## src/rtl/mac_pkg.sv

```systemverilog
// Shared definitions for the MAC engine: default widths and the controller state encoding.
package mac_pkg;

    localparam int unsigned DEF_DATA_W = 8;
    localparam int unsigned DEF_ADDR_W = 4;
    localparam int unsigned DEF_ACC_W  = 2 * DEF_DATA_W + DEF_ADDR_W;

    // One element costs s1..s6; s7 hands the sum to out_q.
    typedef enum logic [2:0] {
        s0_idle     = 3'd0,
        s1_load     = 3'd1,
        s2_wait_ld  = 3'd2,
        s3_mul      = 3'd3,
        s4_wait_mul = 3'd4,
        s5_acc      = 3'd5,
        s6_cmp      = 3'd6,
        s7_out      = 3'd7
    } mac_state_e;

endpackage

```

## src/rtl/mac_operand_ram.sv

```systemverilog
// Operand storage: DEPTH x DATA_W, synchronous write, asynchronous read, no reset.
module mac_operand_ram #(
    parameter int unsigned DATA_W = 8,
    parameter int unsigned ADDR_W = 4
) (
    input  logic              clk,
    input  logic              wr_en,
    input  logic [ADDR_W-1:0] wr_addr,
    input  logic [DATA_W-1:0] wr_data,
    input  logic [ADDR_W-1:0] rd_addr,
    output logic [DATA_W-1:0] rd_data
);

    localparam int unsigned DEPTH = 1 << ADDR_W;

    logic [DATA_W-1:0] mem [DEPTH];

    always_ff @(posedge clk) begin
        if (wr_en) begin
            mem[wr_addr] <= wr_data;
        end
    end

    // Same-edge read of a written address sees the old word.
    assign rd_data = mem[rd_addr];

endmodule

```

## src/rtl/mac_datapath.sv

```systemverilog
// MAC datapath: operand memories, element counter, multiply and accumulate,
// sequenced entirely by the controller's load/count strobes.
module mac_datapath
    import mac_pkg::*;
#(
    parameter int unsigned DATA_W = DEF_DATA_W,
    parameter int unsigned ADDR_W = DEF_ADDR_W,
    parameter int unsigned ACC_W  = 2 * DATA_W + ADDR_W
) (
    input  logic              clk,
    input  logic              rst,
    input  logic              wr_en,
    input  logic              wr_sel,
    input  logic [ADDR_W-1:0] wr_addr,
    input  logic [DATA_W-1:0] wr_data,
    input  logic [ADDR_W:0]   len,
    input  logic              ld_a,
    input  logic              ld_b,
    input  logic              ld_m,
    input  logic              ld_acc,
    input  logic              ld_out,
    input  logic              count_enb,
    input  logic              count_reset,
    output logic              CMP,
    output logic [ACC_W-1:0]  out_q
);

    localparam int unsigned PROD_W = 2 * DATA_W;
    localparam int unsigned CNT_W  = ADDR_W + 1;

    logic [DATA_W-1:0] a_q;
    logic [DATA_W-1:0] b_q;
    logic [DATA_W-1:0] rd_a;
    logic [DATA_W-1:0] rd_b;
    logic [PROD_W-1:0] m_q;
    logic [ACC_W-1:0]  acc_q;
    logic [CNT_W-1:0]  cnt;
    logic [ADDR_W-1:0] rd_addr;

    assign rd_addr = cnt[ADDR_W-1:0];

    mac_operand_ram #(
        .DATA_W (DATA_W),
        .ADDR_W (ADDR_W)
    ) u_ram_a (
        .clk     (clk),
        .wr_en   (wr_en & ~wr_sel),
        .wr_addr (wr_addr),
        .wr_data (wr_data),
        .rd_addr (rd_addr),
        .rd_data (rd_a)
    );

    mac_operand_ram #(
        .DATA_W (DATA_W),
        .ADDR_W (ADDR_W)
    ) u_ram_b (
        .clk     (clk),
        .wr_en   (wr_en & wr_sel),
        .wr_addr (wr_addr),
        .wr_data (wr_data),
        .rd_addr (rd_addr),
        .rd_data (rd_b)
    );

    // Element counter is one bit wider than the address so len = DEPTH does not wrap.
    always_ff @(posedge clk or posedge rst) begin
        if (rst) begin
            cnt <= '0;
        end else if (count_reset) begin
            cnt <= '0;
        end else if (count_enb) begin
            cnt <= cnt + CNT_W'(1);
        end
    end

    // Operand registers read at the pre-increment count.
    always_ff @(posedge clk or posedge rst) begin
        if (rst) begin
            a_q <= '0;
            b_q <= '0;
        end else begin
            if (ld_a) begin
                a_q <= rd_a;
            end
            if (ld_b) begin
                b_q <= rd_b;
            end
        end
    end

    always_ff @(posedge clk or posedge rst) begin
        if (rst) begin
            m_q <= '0;
        end else if (ld_m) begin
            m_q <= PROD_W'(a_q) * PROD_W'(b_q);
        end
    end

    // ld_out wins over ld_acc: the old sum is published and the accumulator restarts.
    always_ff @(posedge clk or posedge rst) begin
        if (rst) begin
            acc_q <= '0;
            out_q <= '0;
        end else if (ld_out) begin
            out_q <= acc_q;
            acc_q <= '0;
        end else if (ld_acc) begin
            acc_q <= acc_q + ACC_W'(m_q);
        end
    end

    assign CMP = (cnt < len);

endmodule

```

## config.mk

```make
export PLATFORM = asap7
export DESIGN_NAME = mac_datapath
export DESIGN_NICKNAME = d
export VERILOG_FILES = /design/src/rtl/mac_pkg.sv /design/src/rtl/mac_operand_ram.sv /design/src/rtl/mac_datapath.sv
export SDC_FILE = /design/constraint.sdc
export NUM_CORES = 1
export LEC_CHECK = 0
export BUFFER_PORTS_ARGS = -buffer_cell BUFx3_ASAP7_75t_R
export CAP_MARGIN = 20
export CORE_MARGIN = 1.5
export CORE_UTILIZATION = 63
export CORNER = TC
export CTS_CLUSTER_DIAMETER = 40
export DETAILED_ROUTE_END_ITERATION = 10
export MAX_ROUTING_LAYER = M5
export PLACE_DENSITY = 0.82
export RECOVER_POWER = 25
export SLEW_MARGIN = 20
export SYNTH_ARGS = -nofsm -noshare
export SYNTH_HDL_FRONTEND = slang
export SYNTH_SLANG_ARGS = --single-unit
```

## constraint.sdc

```tcl
# times in ps, capacitances in fF
create_clock -name clk -period 700 [get_ports clk]
set_clock_uncertainty 5 [all_clocks]
set_input_delay 105 -clock clk [delete_from_list [all_inputs] [get_ports clk]]
set_output_delay 105 -clock clk [all_outputs]
set_load 5 [all_outputs]
```

==> metrics.yaml, run 1 <==
worst_setup_path:
  crit_fanout: 9
  crit_buf_inv: 4
  max_stage_delay_ps: 95
  path_common_cell: "FAx1"
  cp-end-kind: "flip-flop"
  worstPathCellList: "BUFx3 > NOR2x1 > FAx1 > INVx1 > FAx1 > INVx1 > FAx1 > INVx1 > FAx1 > MAJx2 > MAJx2 > OR4x1 > AO21x1 > OA21x2 > XOR2x2 > OA21x2"
  critPathLaunchType: "flip-flop"
  critPathTopFamily: "adder cells"
  crit_arrival_ps: 750
  crit_type: "reg2reg"
  crit_required_ps: 774
  slowest_stage: "FAx1"
sta:
  slew_headroom: -0.325
  finalHoldViolCount: 0
  fin_tns_setup_ps: 0
  period_share: 0.965
  tightest_slew_ps: 424
  max_freq_ghz: 1.48
  slew_violations: 48
  finalWorstSetupSlack_ps: 24.4
  hold_ws_ps: 25.1
  min_period_ps: 676
  rsz0062_at_grt: "false"
  setup-violations-final: 0
clock_network:
  cts-resized-gates: 0
  cts_setup_buffers: 0
  clockRootBuffer: "BUFx4"
  htree_levels: 2
  hold_buffers: 0
  clk_latency_ps: 103
  clk_path_buf_depth: 3
  clkSinkCount: 333
  clk_pin_slew_ps: 16
  cts_tree: "built"
  cts_inserted_buffers: 40
run:
  timing.max_cap.violations: 0
placement:
  dp_slack_ps: 26.3
  io_buffers: 48
  dp_hpwl_um: 3220
  gp_congestion: 0.638
synth:
  syn-cell-area_um2: 263
  yosys.area.top_type: "DFFHQNx1"
  yosys-top-cells-area: "DFFHQNx1 (28%), DFFASRHQNx1 (11%), NAND2x1 (9.1%)"
  avgSynthCellArea_um2: 0.128
  yosysWarningCount: 1
  synth_seq_cells: 333
  synthCells: 2050
  synth_seq_area_share: 0.395
  synth_cell_types: 36
  synthArstFlopShare: 0.231
  synth_top_area_share: 0.284
  synth_flop_cell: "DFFHQNx1"
floorplan:
  start_util: 0.636
  io_pins: 49
  dieWidth_um: 23.4
  core_area_um2: 413
  dieArea_um2: 549
  die_h_um: 23.4
  rows: 75
power:
  pwr-share-clk: 0.139
  power.leakage_nw: 213
  p_int_mw: 2.09
  p_sw_frac: 0.352
  p_sw_mw: 1.14
  p_seq_frac: 0.272
  peakVddDrop_mv: 6.74
  combPwrFrac: 0.589
  pwr_density_cell_nw_per_um2: 11800
drt:
  antenna_left: 0
  routedWlPerCell_um: 2.14
  drc_errors: 0
  wl_m4_um: 515
  vias: 17200
  wirelength_um: 4860
  drt-initial-drc-count: 420
  dr_wl_m3_um: 2430
  vias_per_cell: 7.58
  dr.pass1.iters: 4
  wl_m2_um: 1820
cells_and_area:
  final_cell_mix: "NAND2x1 (275), DFFHQNx1 (256), INVx1 (215)"
  diodes: 0
  fill_cells: 2098
  fin_util: 0.665
  layout_commonest_cell: "NAND2x1"
  area_delta_synth_final_pct: 4.51
  final_net_count: 2158
  final_layout_size_suffix_gt1_frac: 0.307
global_routing:
  grt_max_degree: 91
  grt_pass1_vias: 15700
  grt_first_pass_wirelength_um: 7810
  grt-ovfl-total: 0
  track_usage: 0.137
hold_path:
  min_path_type: "in2reg"
status:
  status: "complete, but fails checks"
  violations: "max-slew violations"
[sequential cells by signal, indices dropped and copies added (netlist names)]
signal	count
a_q	8
acc_q	20
b_q	8
cnt	5
m_q	16
out_q	20
u_ram_a.mem	128
u_ram_b.mem	128
[worst register-to-register path: cells and delay by family, from the launching register on]
kind | cells | stage delay, ps
compound gates | 3 | 65
xor+xnor | 1 | 32
fa+ha+maj | 6 | 305
buf+inv | 4 | 99
flops | 1 | 92
simple gates | 2 | 56
[area by class of cell]
cell class / count / area, um2 / area share
inverters: 214 / 9.36 / 0.0341
repair buffers: 74 / 6.59 / 0.0240
well taps: 150 / 4.37 / 0.0159
tie cells: 77 / 3.37 / 0.0123
clock inverters: 4 / 0.306 / 0.00111
clock buffers: 65 / 9.43 / 0.0343
multi-input cells: 1349 / 138 / 0.500
flip-flops and latches: 333 / 104 / 0.378
[synth_stat cells (all sizes together) (4+ instances only)]
| master | n |
|---|---|
| OA21 | 198 |
| NOR2 | 149 |
| INV | 214 |
| OR2 | 26 |
| AOI21 | 5 |
| BUF | 153 |
| OA211 | 146 |
| OAI21 | 35 |
| DFFHQN | 256 |
| AND2 | 54 |
| OR3 | 69 |
| FA | 41 |
| DFFASRHQN | 77 |
| AND3 | 62 |
| AO22 | 4 |
| AO21 | 185 |
| XOR2 | 23 |
| NAND2 | 275 |
| XNOR2 | 34 |
| MAJ | 25 |
[cells by family after synthesis]
logic type / after synthesis / synth area share
XOR/XNOR: 57 / 0.0349
AO/OA/AOI/OAI: 581 / 0.228
buffers and inverters: 367 / 0.0818
adder cells (fa/ha/maj): 66 / 0.0443
other: 1 / 0.000166
AND/OR/NAND/NOR: 645 / 0.216
flip-flops: 333 / 0.395
[per-stage QoR]
| step | cells | cell area, um2 | power (mW) |
|---|---|---|---|
| 2_1_floorplan | 2126 | 266 | 2.66 |
| 5_1_grt | 2266 | 275 | 3.34 |
| 6_report | 2266 | 275 | 3.23 |
| 4_1_cts | 2265 | 275 | 3.24 |
| 3_3_place_gp | 2196 | 265 | 2.76 |
| 3_5_place_dp | 2196 | 265 | 2.80 |
[power groups by stage]
stage / sequential [mW] / combinational [mW] / clock [mW]
after floorplan: 0.871 / 1.79 / 0
after global placement: 0.892 / 1.87 / 0
after detailed placement: 0.895 / 1.90 / 0
after CTS: 0.880 / 1.90 / 0.452
after global routing: 0.888 / 1.98 / 0.471
final: 0.879 / 1.90 / 0.450
[metal layers]
metal / part of all wire / global-route usage
M2: 0.38 / 0.251
M3: 0.50 / 0.219
M4: 0.11 / 0.0217
M5: 0.019 / 0.0202
M6: 0 / -
M7: 0 / -
[final timing paths]
| check | startpoint | end | slack (ps) | cells after the start |
|---|---|---|---|---|
| max reg2reg | a_q[2] | m_q[13] | 24 | 16 |
| max in group asynchronous | rst | m_q[5] | 386 | 3 |
| min reg2reg | u_ram_b.mem[2][3] | u_ram_b.mem[2][3] | 60 | 2 |
| min in group asynchronous | rst | out_q[17] | 105 | 2 |
| max | a_q[2] | m_q[13] | 24 | 16 |
| min | count_reset | cnt[3] | 25 | 3 |
Note: power is estimated with default switching activity, not from simulation.
==> run 2, diff against run 1 <==
- GPL_ROUTABILITY_DRIVEN: default -> 0
- clock period: 700 -> 720 ps (I/O delays scaled with it)
==> run 2 against run 1 <==
Against the previous run: wire length fell by 1.4%; hold slack improved by 2.8 ps; first-iteration DRC count fell by 5.2%; cell area barely moved; power fell by 2.7%; critical path depth fell by 1; setup slack improved by 4.8 ps; sequential share of layout area barely moved; register-to-register slack improved by 5 ps; the run still ends with max-slew violations unresolved.
==> metrics.yaml, run 2 (same netlist as run 1, synthesis figures left out) <==
drt:
  vias_per_cell: 7.56
  drt-initial-drc-count: 398
  routedWlPerCell_um: 2.12
  wl_m4_um: 480
  antenna_left: 0
  wirelength_um: 4790
  dr_wl_m3_um: 2390
  drc_errors: 0
  vias: 17100
  top_layer_used: "M5"
  wl_m2_um: 1820
  dr.pass1.iters: 4
hold_path:
  hold_depth: 3
  holdPathEnd: "cnt[1]"
  min_path_type: "in2reg"
  worstHoldStart: "count_reset"
sta:
  fin_tns_setup_ps: 0
  period_share: 0.959
  finalHoldViolCount: 0
  tightest_slew_ps: 424
  slew_headroom: -0.324
  setup-violations-final: 0
  slew_violations: 131
  min_period_ps: 691
  hold_ws_ps: 27.9
  rsz0062_at_grt: "false"
  max_freq_ghz: 1.45
clock_network:
  clockRootBuffer: "BUFx4"
  clk_latency_ps: 104
  cts_setup_buffers: 0
  cts_inserted_buffers: 41
  clk_path_buf_depth: 3
  cts_tree: "built"
  hold_buffers: 0
  cts-resized-gates: 0
  clk_pin_slew_ps: 16
  htree_levels: 2
  clkSinkCount: 333
placement:
  io_buffers: 48
  dp_hpwl_um: 3150
  numPlacedInstances: 2191
cells_and_area:
  area_delta_synth_final_pct: 4.60
  reg.largest.list: "u_ram_a.mem x128, u_ram_b.mem x128"
  layout_commonest_cell: "NAND2x1"
  final_layout_size_suffix_gt1_frac: 0.307
  final_cell_count_no_fill: 2265
  final_cell_mix: "NAND2x1 (275), DFFHQNx1 (256), INVx1 (214)"
  diodes: 0
  final_net_count: 2155
worst_setup_path:
  max_stage_delay_ps: 102
  r2r_setup_slack_ps: 29
  rr_endpoint: "m_q[13]"
  slowest_stage: "DFFASRHQNx1"
  worstPathCellList: "NOR2x1 > FAx1 > XOR2x2 > FAx1 > INVx1 > FAx1 > INVx1 > FAx1 > MAJx2 > MAJx2 > OR4x1 > AO21x1 > OA21x2 > XOR2x2 > OA21x2"
  critPathTopFamily: "adder cells"
  crit_fanout: 11
  reg2reg_from: "a_q[2]"
  crit_required_ps: 793
  critPathLaunchType: "flip-flop"
  reg2regPathDepth: 15
  cp-end-kind: "flip-flop"
  crit_buf_inv: 2
  path_common_cell: "FAx1"
  crit_type: "reg2reg"
  crit_arrival_ps: 763
floorplan:
  dieWidth_um: 23.4
  dieArea_um2: 549
  io_pins: 49
  start_util: 0.636
  rows: 75
  core_area_um2: 413
  die_h_um: 23.4
global_routing:
  grt_pass1_vias: 15800
  track_usage: 0.135
  grt-ovfl-total: 0
  grt_first_pass_wirelength_um: 7750
  grt_max_degree: 149
power:
  total_power_mw: 3.15
  pwr_density_cell_nw_per_um2: 11400
  power.leakage_nw: 213
  peakVddDrop_mv: 6.47
run:
  timing.max_cap.violations: 0
status:
  violations: "max-slew violations"
  status: "complete, but fails checks"
[run 2: cell types whose count changed in the layout (fill, tap and decap cells not counted), sizes merged]
cell,previous run,this run
INV,218,217
[run 2: area by class of cell]
cell class	instances	area [um2]
tap	150	4.37
tie	77	3.37
sequential	333	104
fill	2028	138
multi-input combinational	1349	138
timing repair buffer	70	6.33
inverter	214	9.36
clock buffer	69	9.93
clock inverter	3	0.292
[run 2: tightest hold or removal path, delay by kind of cell]
| kind | cells | cell delay (ps) |
|---|---|---|
| buffers and inverters | 2 | 24 |
| and+or+nand+nor | 1 | 18 |
[run 2: how the worst max path moves through the flow]
stage	from	end	slack, ps	cells after the start
CTS	a_q[2]	m_q[13]	27	15
global placement	a_q[2]	m_q[13]	52	15
detailed placement	a_q[2]	m_q[13]	34	15
finish	a_q[2]	m_q[13]	29	15
global route	a_q[2]	m_q[13]	5	15
floorplan	b_q[2]	m_q[13]	58	19
[run 2: per-layer routing]
metal  vias up  track usage
M1        6639            -
M2        9500        0.247
M3         876        0.214
M4          99       0.0231
M5           0       0.0198
M6           0            -
M7           -            -
[run 2: where the power goes]
part           internal [mW]  leakage [nW]  switching, mW  total, mW
sequential             0.745          71.3          0.113      0.858
clock                  0.256          13.3          0.195      0.451
combinational           1.05           128          0.791       1.84
total                   2.05           213           1.10       3.15
[run 2: through the flow]
| stage | cell area, um2 | setup slack (ps) | util |
|---|---|---|---|
| floorplan | 266 | 58.0 | - |
| global placement | 265 | 52.3 | 0.640 |
| finish | 275 | 29.3 | 0.665 |
| global route | 275 | 5.04 | 0.665 |
| detailed placement | 265 | 34.4 | 0.640 |
| CTS | 275 | 27.0 | 0.665 |
==> run 3, diff against run 2 <==
- CORE_ASPECT_RATIO: default -> 1.25
==> run 3 against run 2 <==
Against the previous run: the flow still finishes with violations (max-slew violations); cell area is 0.83% lower; register-to-register slack better by 11 ps; cell count is 0.97% lower; critical endpoint unchanged; critical path depth stayed put; sequential share of layout area is 0.32 points higher; flip-flop and latch count stayed put; utilization is 0.65 points lower; critical path type unchanged; largest cell class unchanged; clock-buffer cell count is 42 lower.
==> metrics.yaml, run 3 (same netlist as run 1, synthesis figures left out) <==
status:
  status: "complete, but fails checks"
  violations: "max-slew violations"
clock_network:
  htree_levels: 1
  clk_latency_ps: 90
  clockRootBuffer: "BUFx8"
  hold_buffers: 0
  cts-resized-gates: 0
  cts_setup_buffers: 0
  clk_path_buf_depth: 3
  clk_pin_slew_ps: 17
  clkSinkCount: 333
  cts_tree: "built"
  cts_inserted_buffers: 18
sta:
  finalWorstSetupSlack_ps: 40.0
  period_share: 0.944
  max_freq_ghz: 1.47
  setup-violations-final: 0
  fin_tns_setup_ps: 0
  tightest_slew_ps: 411
  rsz0062_at_grt: "false"
  hold_ws_ps: 31.2
  slew_violations: 70
  min_period_ps: 680
  finalHoldViolCount: 0
  slew_headroom: -0.285
power:
  peakVddDrop_mv: 8.08
  pwr_density_cell_nw_per_um2: 11300
  power.leakage_nw: 210
drt:
  routedWlPerCell_um: 2.15
  vias: 17000
  dr_wl_m3_um: 2520
  drc_errors: 0
  dr.pass1.iters: 4
  wl_m4_um: 432
  antenna_left: 0
  vias_per_cell: 7.59
  drt-initial-drc-count: 559
  wl_m2_um: 1790
  wirelength_um: 4820
floorplan:
  dieArea_um2: 550
  core_area_um2: 414
  start_util: 0.635
  dieWidth_um: 21.3
  die_h_um: 25.8
  io_pins: 49
  rows: 84
worst_setup_path:
  crit_fanout: 11
  cp-end-kind: "flip-flop"
  crit_arrival_ps: 743
  crit_required_ps: 783
  crit_type: "reg2reg"
  critPathLaunchType: "flip-flop"
placement:
  dp_hpwl_um: 3260
  io_buffers: 48
  placed_area_um2: 265
  dp_slack_ps: 40.2
cells_and_area:
  regArea_um2: 104
  fill_cells: 2135
  reg.largest.list: "u_ram_a.mem x128, u_ram_b.mem x128"
  final_layout_size_suffix_gt1_frac: 0.294
  final_cell_mix: "NAND2x1 (275), DFFHQNx1 (256), INVx1 (214)"
  multiInputGateArea_um2: 138
  fin_util: 0.659
  diodes: 0
  layout_commonest_cell: "NAND2x1"
  final_net_count: 2133
  final_area_um2: 273
  area_delta_synth_final_pct: 3.73
global_routing:
  grt-ovfl-total: 0
  track_usage: 0.135
  grt_pass1_vias: 15600
  grt_first_pass_wirelength_um: 7700
  grt_max_degree: 169
run:
  timing.max_cap.violations: 0
hold_path:
  min_path_type: "in2async"
[run 3: layout make-up]
cell class	count	share of cell area
tie	77	0.0123
sequential	333	0.381
clock inverter	4	0.00198
timing repair buffer	71	0.0230
clock buffer	27	0.0253
inverter	214	0.0343
tap	168	0.0180
multi-input combinational	1349	0.504
[run 3: final timing paths]
check                             startpoint  cells after the start           endpoint  slack (ps)
setup / recovery                      a_q[2]                     15            m_q[13]          40
hold / removal                           rst                      3             cnt[4]          31
setup reg to reg                      a_q[2]                     15            m_q[13]          40
hold reg to reg            u_ram_b.mem[1][3]                      2  u_ram_b.mem[1][3]          60
max in group asynchronous                rst                      5             a_q[2]         464
min in group clk                 count_reset                      3             cnt[1]          42
[run 3: routing by layer]
metal,vias up,track usage,share of wire
M1,6573,-,-
M2,9586,0.244,0.37
M3,827,0.225,0.52
M4,48,0.0163,0.090
M5,0,0.0147,0.015
M6,0,-,0
M7,-,-,0
[run 3: per-stage QoR]
| step | power [mW] | cells |
|---|---|---|
| floorplan | 2.59 | 2126 |
| global placement | 2.70 | 2210 |
| detailed placement | 2.72 | 2210 |
| CTS | 3.11 | 2241 |
| global route | 3.21 | 2243 |
| finish | 3.09 | 2243 |
[run 3: critical path, stage by stage, from the launching register on]
cell         delay [ps]
DFFASRHQNx1         104
NOR2x1               38
FAx1                 73
XOR2x2               49
FAx1                 36
INVx1                19
FAx1                 68
INVx1                28
FAx1                 34
MAJx2                40
MAJx2                32
OR4x1                37
AO21x1               26
OA21x2               20
XOR2x2               32
OA21x2               20
[run 3: power by group]
part	total (mW)	leakage (nW)	internal, mW	switching [mW]
combinational	1.85	128	1.04	0.802
clock	0.391	11.0	0.202	0.188
sequential	0.857	71.3	0.742	0.115
total	3.09	210	1.99	1.10
